<file path="src/rtl/ik_pos_err.sv">
// Position-error stage for the IK loop: per-axis error, squared norm via one shared multiplier, convergence flag.
// Optional build macro IK_POS_ERR_STATS_EN adds a saturating completed-evaluation counter on eval_count.
module ik_pos_err #(
  parameter int W         = 27,
  parameter int FRAC_BITS = 16,
  parameter int SQ_W      = 32
) (
  input  logic                clk,
  input  logic                reset,
  input  logic                start,
  input  logic                mat_valid,
  input  logic signed [W-1:0] pos_x,
  input  logic signed [W-1:0] pos_y,
  input  logic signed [W-1:0] pos_z,
  input  logic signed [W-1:0] tgt_x,
  input  logic signed [W-1:0] tgt_y,
  input  logic signed [W-1:0] tgt_z,
  input  logic [SQ_W-1:0]     tol_sq,
  output logic                busy,
  output logic                done,
  output logic signed [W:0]   err_x,
  output logic signed [W:0]   err_y,
  output logic signed [W:0]   err_z,
  output logic [SQ_W-1:0]     err_sq,
  output logic                converged,
  output logic [15:0]         eval_count
);

  localparam int ACC_W = SQ_W + 10;
  localparam int PW    = 2 * (W + 1);

  typedef enum logic [2:0] {
    S_IDLE = 3'd0,
    S_WAIT = 3'd1,
    S_SUB  = 3'd2,
    S_SQ   = 3'd3,
    S_CMP  = 3'd4,
    S_DONE = 3'd5
  } state_t;

  state_t state_r, state_s;

  logic signed [W-1:0] pos_x_r, pos_y_r, pos_z_r;
  logic signed [W-1:0] tgt_x_r, tgt_y_r, tgt_z_r;
  logic signed [W:0]   err_x_r, err_y_r, err_z_r;
  logic signed [W:0]   sub_x_s, sub_y_s, sub_z_s;
  logic signed [W:0]   sel_err_s;
  logic [W:0]          mag_s;
  logic [PW-1:0]       prod_s;
  logic [ACC_W-1:0]    add_s;
  logic [ACC_W-1:0]    acc_r;
  logic [1:0]          axis_r;
  logic [SQ_W-1:0]     err_sq_r, sat_s;
  logic                converged_r;
  logic                busy_r, done_r;

  logic capture_s, load_err_s, sq_step_s, load_cmp_s, busy_nxt_s, done_nxt_s;

  // Clamp the wide accumulator into the SQ_W-bit result range.
  function automatic logic [SQ_W-1:0] sat_sq(input logic [ACC_W-1:0] a);
    if (|a[ACC_W-1:SQ_W]) begin
      return {SQ_W{1'b1}};
    end else begin
      return a[SQ_W-1:0];
    end
  endfunction

  // State register
  always_ff @(posedge clk) begin
    if (reset) begin
      state_r <= S_IDLE;
    end else begin
      state_r <= state_s;
    end
  end

  // Next-state logic; start outside IDLE is deliberately ignored
  always_comb begin
    state_s = state_r;
    case (state_r)
      S_IDLE: begin
        if (start && mat_valid) begin
          state_s = S_SUB;
        end else if (start) begin
          state_s = S_WAIT;
        end else begin
          state_s = S_IDLE;
        end
      end
      S_WAIT: begin
        if (mat_valid) begin
          state_s = S_SUB;
        end else begin
          state_s = S_WAIT;
        end
      end
      S_SUB:  state_s = S_SQ;
      S_SQ: begin
        if (axis_r == 2'd2) begin
          state_s = S_CMP;
        end else begin
          state_s = S_SQ;
        end
      end
      S_CMP:  state_s = S_DONE;
      S_DONE: state_s = S_IDLE;
      default: state_s = S_IDLE;
    endcase
  end

  // Output/control decode
  always_comb begin
    capture_s  = 1'b0;
    load_err_s = 1'b0;
    sq_step_s  = 1'b0;
    load_cmp_s = 1'b0;
    case (state_r)
      S_IDLE:  capture_s  = start & mat_valid;
      S_WAIT:  capture_s  = mat_valid;
      S_SUB:   load_err_s = 1'b1;
      S_SQ:    sq_step_s  = 1'b1;
      S_CMP:   load_cmp_s = 1'b1;
      S_DONE:  capture_s  = 1'b0;
      default: capture_s  = 1'b0;
    endcase
    busy_nxt_s = (state_s != S_IDLE);
    done_nxt_s = (state_s == S_DONE);
  end

  // Errors are formed one bit wider than the inputs so the difference cannot wrap.
  assign sub_x_s = {tgt_x_r[W-1], tgt_x_r} - {pos_x_r[W-1], pos_x_r};
  assign sub_y_s = {tgt_y_r[W-1], tgt_y_r} - {pos_y_r[W-1], pos_y_r};
  assign sub_z_s = {tgt_z_r[W-1], tgt_z_r} - {pos_z_r[W-1], pos_z_r};

  // Shared squarer: select axis, take magnitude, square, drop fraction bits
  always_comb begin
    case (axis_r)
      2'd0:    sel_err_s = err_x_r;
      2'd1:    sel_err_s = err_y_r;
      2'd2:    sel_err_s = err_z_r;
      default: sel_err_s = {(W+1){1'b0}};
    endcase
    if (sel_err_s[W]) begin
      mag_s = $unsigned(-sel_err_s);
    end else begin
      mag_s = $unsigned(sel_err_s);
    end
    prod_s = {{(W+1){1'b0}}, mag_s} * {{(W+1){1'b0}}, mag_s};
    add_s  = ACC_W'(prod_s >> FRAC_BITS);
    sat_s  = sat_sq(acc_r);
  end

  // Input capture and datapath registers
  always_ff @(posedge clk) begin
    if (reset) begin
      pos_x_r     <= {W{1'b0}};
      pos_y_r     <= {W{1'b0}};
      pos_z_r     <= {W{1'b0}};
      tgt_x_r     <= {W{1'b0}};
      tgt_y_r     <= {W{1'b0}};
      tgt_z_r     <= {W{1'b0}};
      err_x_r     <= {(W+1){1'b0}};
      err_y_r     <= {(W+1){1'b0}};
      err_z_r     <= {(W+1){1'b0}};
      acc_r       <= {ACC_W{1'b0}};
      axis_r      <= 2'd0;
      err_sq_r    <= {SQ_W{1'b0}};
      converged_r <= 1'b0;
    end else begin
      if (capture_s) begin
        pos_x_r <= pos_x;
        pos_y_r <= pos_y;
        pos_z_r <= pos_z;
        tgt_x_r <= tgt_x;
        tgt_y_r <= tgt_y;
        tgt_z_r <= tgt_z;
      end
      if (load_err_s) begin
        err_x_r <= sub_x_s;
        err_y_r <= sub_y_s;
        err_z_r <= sub_z_s;
        acc_r   <= {ACC_W{1'b0}};
        axis_r  <= 2'd0;
      end else if (sq_step_s) begin
        acc_r  <= acc_r + add_s;
        axis_r <= axis_r + 2'd1;
      end
      // tol_sq is sampled live here, not at capture
      if (load_cmp_s) begin
        err_sq_r    <= sat_s;
        converged_r <= (sat_s <= tol_sq);
      end
    end
  end

  // Registered status outputs
  always_ff @(posedge clk) begin
    if (reset) begin
      busy_r <= 1'b0;
      done_r <= 1'b0;
    end else begin
      busy_r <= busy_nxt_s;
      done_r <= done_nxt_s;
    end
  end

`ifdef IK_POS_ERR_STATS_EN
  logic [15:0] eval_count_r;

  // Saturating completed-evaluation counter
  always_ff @(posedge clk) begin
    if (reset) begin
      eval_count_r <= 16'h0000;
    end else if ((state_r == S_DONE) && (eval_count_r != 16'hFFFF)) begin
      eval_count_r <= eval_count_r + 16'h0001;
    end else begin
      eval_count_r <= eval_count_r;
    end
  end

  assign eval_count = eval_count_r;
`else
  assign eval_count = 16'h0000;
`endif

  assign busy      = busy_r;
  assign done      = done_r;
  assign err_x     = err_x_r;
  assign err_y     = err_y_r;
  assign err_z     = err_z_r;
  assign err_sq    = err_sq_r;
  assign converged = converged_r;

endmodule
</file>
<file path="config.mk">
export PLATFORM = ihp-sg13g2
export DESIGN_NAME = ik_pos_err
export DESIGN_NICKNAME = d
export VERILOG_FILES = /design/src/rtl/ik_pos_err.sv
export SDC_FILE = /design/constraint.sdc
export NUM_CORES = 2
export LEC_CHECK = 0
export ABC_CLOCK_PERIOD_IN_PS = 10400
export BUFFER_PORTS_ARGS = -buffer_cell sg13g2_buf_4
export CORE_MARGIN = 24
export CORE_UTILIZATION = 60
export CTS_BUF_LIST = sg13g2_buf_4
export CTS_CLUSTER_DIAMETER = 30
export DETAILED_ROUTE_END_ITERATION = 8
export GPL_TIMING_DRIVEN = 0
export PLACE_DENSITY = 0.78
export SKIP_CTS_REPAIR_TIMING = 1
export SLEW_MARGIN = 15
export SYNTH_ARGS = -nofsm -noshare
export SYNTH_HDL_FRONTEND = slang
export SYNTH_SLANG_ARGS = --single-unit
</file>
<file path="constraint.sdc">
create_clock -name clk -period 10.4 [get_ports clk]
set_input_delay 0.52 -clock clk [delete_from_list [all_inputs] [get_ports clk]]
set_output_delay 0.52 -clock clk [all_outputs]
set_load 0.005 [all_outputs]
</file>
Word level (Yosys, flattened, before mapping)
Index checks and enable logic that the tools add are counted.

Word-level logic and storage cells: 50. Latch bits: 0. Register bits: 328. Output and inout port bits: 135. Bits in read-only memories: 0. Input port bits: 198. Memories: 0. Bits in writable memories: 0.

Shift-type cells: 0. Bitwise operators: 1. Multipliers: 1. $lt $le $gt $ge: 1. Div/mod/pow operators: 0. Add/subtract/negate cells: 6. Muxes and demuxes: 12. Reductions and logical operators: 6. Eq/ne operators: 7.

Operator list (number): 28-bit case mux with 3 select lines (1); 27-bit by 27-bit subtractor with 28-bit output (3); 28-bit by 28-bit multiplier with 56-bit output (1); 42-bit by 40-bit adder with 42-bit output (1); 32-bit <= comparator (1); 32-bit 2-to-1 mux (1); 28-bit 2-to-1 mux (1); 28-bit negation (1); 3-bit case mux with 5 select lines (1); 10-bit OR reduction (1); 3-bit by 2-bit equality test with 1-bit output, second input constant (2); 3-bit equality test, second input constant (2); 1-bit 2-to-1 mux (4); 2-bit 2-to-1 mux (2); 3-bit by 1-bit equality test with 1-bit output, second input constant (1); 3-bit zero test (1); 3-bit 2-to-1 mux (1); 3-bit nonzero test (1); 2-bit by 1-bit adder with 2-bit output, second input constant (1); 2-bit by 1-bit equality test with 1-bit output, second input constant (1); 2-bit equality test, second input constant (1); 2-bit zero test (1); 1-bit case mux with 2 select lines (1); 2-bit OR reduction (1); other kinds (2) (2).

Longest topological paths before layout
Depth in word-level cells: 6. Mapped depth: 73. Depth with buffers taken out: 51.

Worst setup path after synthesis
Ideal clock, no wire load.

Path kind: register -> register. Start: reg axis_r[0]. End: reg acc_r[38]. Path buffers: 15. Cell stages (with the launch flop): 67. Arrival time: 7.580 ns. Slack: 2.696 ns. Period minus slack after synthesis: 7.704 ns. Setup time: 0.124 ns. Required time: 10.276 ns. Cell sequence: dfrbpq_1 buf_16 buf_16 mux2_1 mux2_1 buf_4 nor4_2 nand4_1 buf_4 o21ai_1 buf_8 nand3_1 buf_4 o21ai_1 buf_2 a221oi_1 buf_4 or3_1 [... 31 more ...] a22oi_1 o21ai_1 a22oi_1 a21o_2 a21oi_2 o21ai_1 a21oi_2 o21ai_1 a221oi_1 nor3_2 a21o_2 a21oi_2 o21ai_1 a21o_2 a21oi_2 mux2_1 mux2_2 a21oi_2.

Word-level cells in the longest chain between the ends: 6. Elaborated cells between the ends (all ways): 8. Those cells by class: 2 x add/sub; 1 x mul; 2 x eq/ne; 2 x mux; 1 x reduce/logical.

Ends and longest elaborated chain: from (decl) (RTL line 52) `logic [1:0] axis_r;`; from (signal assigned) (RTL line 186) `axis_r <= axis_r + 2'd1;`; 2-bit equality test, or another cell as far along (RTL line 137) `case (axis_r)`; 28-bit case mux with 3 select lines * (RTL line 137); 28-bit negation (RTL line 144) `mag_s = $unsigned(-sel_err_s);`; 28-bit 2-to-1 mux * (RTL line 143) `if (sel_err_s[W]) begin`; 28-bit by 28-bit multiplier with 56-bit output * (RTL line 148) `prod_s = {{(W+1){1'b0}}, mag_s} * {{(W+1){1'b0}}, mag_s};`; 42-bit by 40-bit adder with 42-bit output * (RTL line 185) `acc_r <= acc_r + add_s;`; to (signal assigned) (RTL line 165) `acc_r <= {ACC_W{1'b0}};`; to (signal assigned) (RTL line 182) `acc_r <= {ACC_W{1'b0}};`; to (signal assigned) (RTL line 185); to (decl) (RTL line 51) `logic [ACC_W-1:0] acc_r;`.

Every way passes the cells marked *; elsewhere a longest branch is shown, timed or not. A chain may end at the register's enable or synchronous reset.

Worst setup path in the final report
Start: reg axis_r[0]. End: reg acc_r[40].

Same word-level chain as after synthesis.

==> flow_metrics.tcl <==
set metrics [dict create \
    outcome "finished with violations" \
    violations "fanout limit" \
    diodes 0 \
    power_density_nw_per_um2 62.0 \
    clk_path_buf_depth 3 \
    port_buffers 300 \
    cts_tree "done" \
    tns_ps 0 \
    combPwrFrac_pct 65.8 \
    syn_avg_cell_area_sq_um 11.1 \
    fp.dieH_microns 480 \
    crit_path_max_fanout 8 \
    drtIter0Drc 9226 \
    grt_max_degree 17 \
    drive_above_1_share_pct 10.9 \
    synth_cell_types 42 \
    synthTopCellsByArea "dfrbpq_1 14%, xnor2_1 14%, nand2_1 8.8%" \
    ys_seq_area_share_pct 14.4 \
    fmax_mhz 97.5 \
    synth_ff_type "dfrbpq_1" \
    slew_headroom_pct 66.1 \
    worst_ep_required_time_ps 10770 \
    start_util_pct 60.7 \
    place_congestion 0.776 \
    drv_fanout 1 \
    fp.dieW_microns 480 \
    synthCells 10100 \
    layout_min_cycle_time_ps 10260 \
    nets 11700 \
    clock_sinks 328 \
    clock_latency_ps 530 \
    vias 80900 \
    worst_slew_pin_slew_ps 851 \
    endpoint_kind "flop" \
    r2r-end "acc_r[40]" \
    drt_wl_total_microns 397000 \
    coreArea_sq_um 184000 \
    hold_viol 0 \
    netlist.area_leader.share_pct 14.4 \
    numCtsBuffers 102 \
    synth_area_leader_cell "dfrbpq_1" \
    grt_use_total_pct 21.1 \
    slowest_stage "nor4_1" \
    start_kind "flop" \
    intPower_mw 4.18 \
    postLayoutCoreUtil_pct 69.2 \
    regToRegStartpoint "axis_r[0]" \
    drc 0 \
    max_stage_delay_ps 440 \
    dp_hpwl_microns 336000 \
    fin_worst_skew_ps 41.9 \
    ys_seq_elements 328 \
    pin_count 333 \
    critical_path.endpoint "acc_r[40]" \
    yosys.cell_count.top_type "nand2_1" \
    critPathKind "reg2reg" \
    drv_slew 0 \
    dr.pass1.iters 8 \
    critPathArrivalTime_ps 10630 \
    path_common_cell "buf_2" \
    num_rows 113 \
    period_share_pct 98.6 \
    ant_nets 0 \
    fin_cells 11600 \
    power_leakage_nw 4140 \
    setup_viol 0 \
    dieArea_sq_um 230000 \
    wl_per_cell_microns 34.3 \
    netlist_top_cells_count "1364 x nand2_1, 1055 x xnor2_1, 1037 x buf_1, 952 x a21oi_1, 939 x nor2_1" \
    crit_start "axis_r[0]" \
    syn_to_final_growth_pct 13.9 \
    cts_root_buf "buf_4" \
    p_sw_mw 3.73 \
    hp-class "in2reg" \
    maxCapViolations 0 \
    n_tap_cell 0 \
    sw_frac_of_total_pct 47.1 \
    netlist_area_sq_um 112000 \
    place_inst 11200 \
    grt_pass1_wl_microns 554000 \
    r2r_cells 75 \
    path_clk_slew_ps 40 \
    p_total_mw 7.92 \
    hold_slack_ps 158 \
    fill_cells 10000 \
    h-tree-depth 4 \
    via_per_inst 6.99 \
    ys_warn_count 1 \
    ff2ff_setup_slack_ps 140 \
    grt_pass1_vias 72400 \
    antenna_found_initial 1 \
    grt_remaining_overflow 0 \
    clock_power_share_pct 10.9 \
    irDropWorstVdd_uv 3600 \
    p_seq_share_pct 23.3 \
]
==> stage by stage <==
stage	area [sq um]	setup slack, ps
after floorplan	114000	2700
after global placement	119000	152
after detailed placement	122000	-2090
after CTS	125000	-2180
after global routing	128000	-90.1
final	128000	141
==> power by group through the flow <==
stage | Sequential (mW) | Combinational (mW) | Clock, mW
floorplan | 1.84 | 3.29 | 0
global placement | 1.86 | 4.43 | 0
detailed placement | 1.86 | 4.73 | 0
CTS | 1.84 | 4.75 | 0.854
global route | 1.85 | 5.48 | 0.920
finish | 1.84 | 5.21 | 0.863
==> kinds of logic after synthesis <==
| kind of cell | synth area share [%] |
|---|---|
| muxes | 2.39 |
| DFF | 14.4 |
| AOI/OAI and AO/OA | 23.2 |
| xor gates and xnor gates | 17.7 |
| and+or+nand+nor | 29.8 |
| buffers and inverters | 12.6 |
| other | 0.0130 |
==> layout by cell type (no fill, tap or decap), drive strengths merged <==
cell	instances
buf	2600
nor2	946
dfrbpq	328
xor2	312
o21ai	883
tielo	16
nand3	332
or4	27
xnor2	1055
or2	96
a21o	270
and4	39
nor4	99
a22oi	252
nand3b	44
nand4	120
inv	247
and3	69
tiehi	328
a221oi	199
nand2	1366
mux2	145
a21oi	967
nor2b	107
and2	167
nand2b	136
or3	50
mux4	1
nor3	372
==> layout make-up <==
class	instances	area, sq um	share of cell area, %
repair buffers	987	10400	8.16
flip-flops and latches	328	16100	12.6
clock buffers	113	1640	1.29
plain buffers	1500	13200	10.4
inverters	183	1000	0.787
tie cells	344	2500	1.96
clock inverters	64	550	0.431
multi-input cells	8054	82200	64.4
==> registers in the layout, summed over array words and instances (netlist names), 27 cells and up <==
| name | count |
|---|---|
| err_sq | 32 |
| err_x | 28 |
| err_z | 28 |
| pos_z_r | 27 |
| err_y | 28 |
| acc_r | 42 |
| pos_y_r | 27 |
| tgt_x_r | 27 |
| pos_x_r | 27 |
| tgt_y_r | 27 |
| tgt_z_r | 27 |
==> worst max-delay path, delay by kind of cell, from the launching register on <==
kind | cells | cell delay (ps)
compound gates | 26 | 3050
mux | 1 | 230
xor+xnor | 10 | 1580
buf+inv | 26 | 3200
simple gates | 12 | 1840
flops | 1 | 210
==> worst min-delay path by stage <==
stage | startpoint | to | slack, ps | depth (start not counted)
finish | tgt_y[1] | tgt_y_r[1] | 160 | 3
global route | tgt_z[15] | tgt_z_r[15] | 20 | 3
CTS | tgt_y[2] | tgt_y_r[2] | 90 | 3
detailed placement | err_sq[8] | err_sq[8] | 300 | 2
global placement | err_y[4] | err_y[4] | 300 | 2
floorplan | tgt_x_r[25] | tgt_x_r[25] | 280 | 2
==> layer usage <==
layer   global-route usage [%]  up-vias  wire length [microns]  part of all wire [%]
Metal1                       -    36500                      -                     -
Metal2                    44.6    35600                 152000                    38
Metal3                    31.6     7083                 156000                    39
Metal4                    6.67     1667                  66000                    17
Metal5                    3.15        -                  22900                   5.8
(Power assumes the default switching activity.)
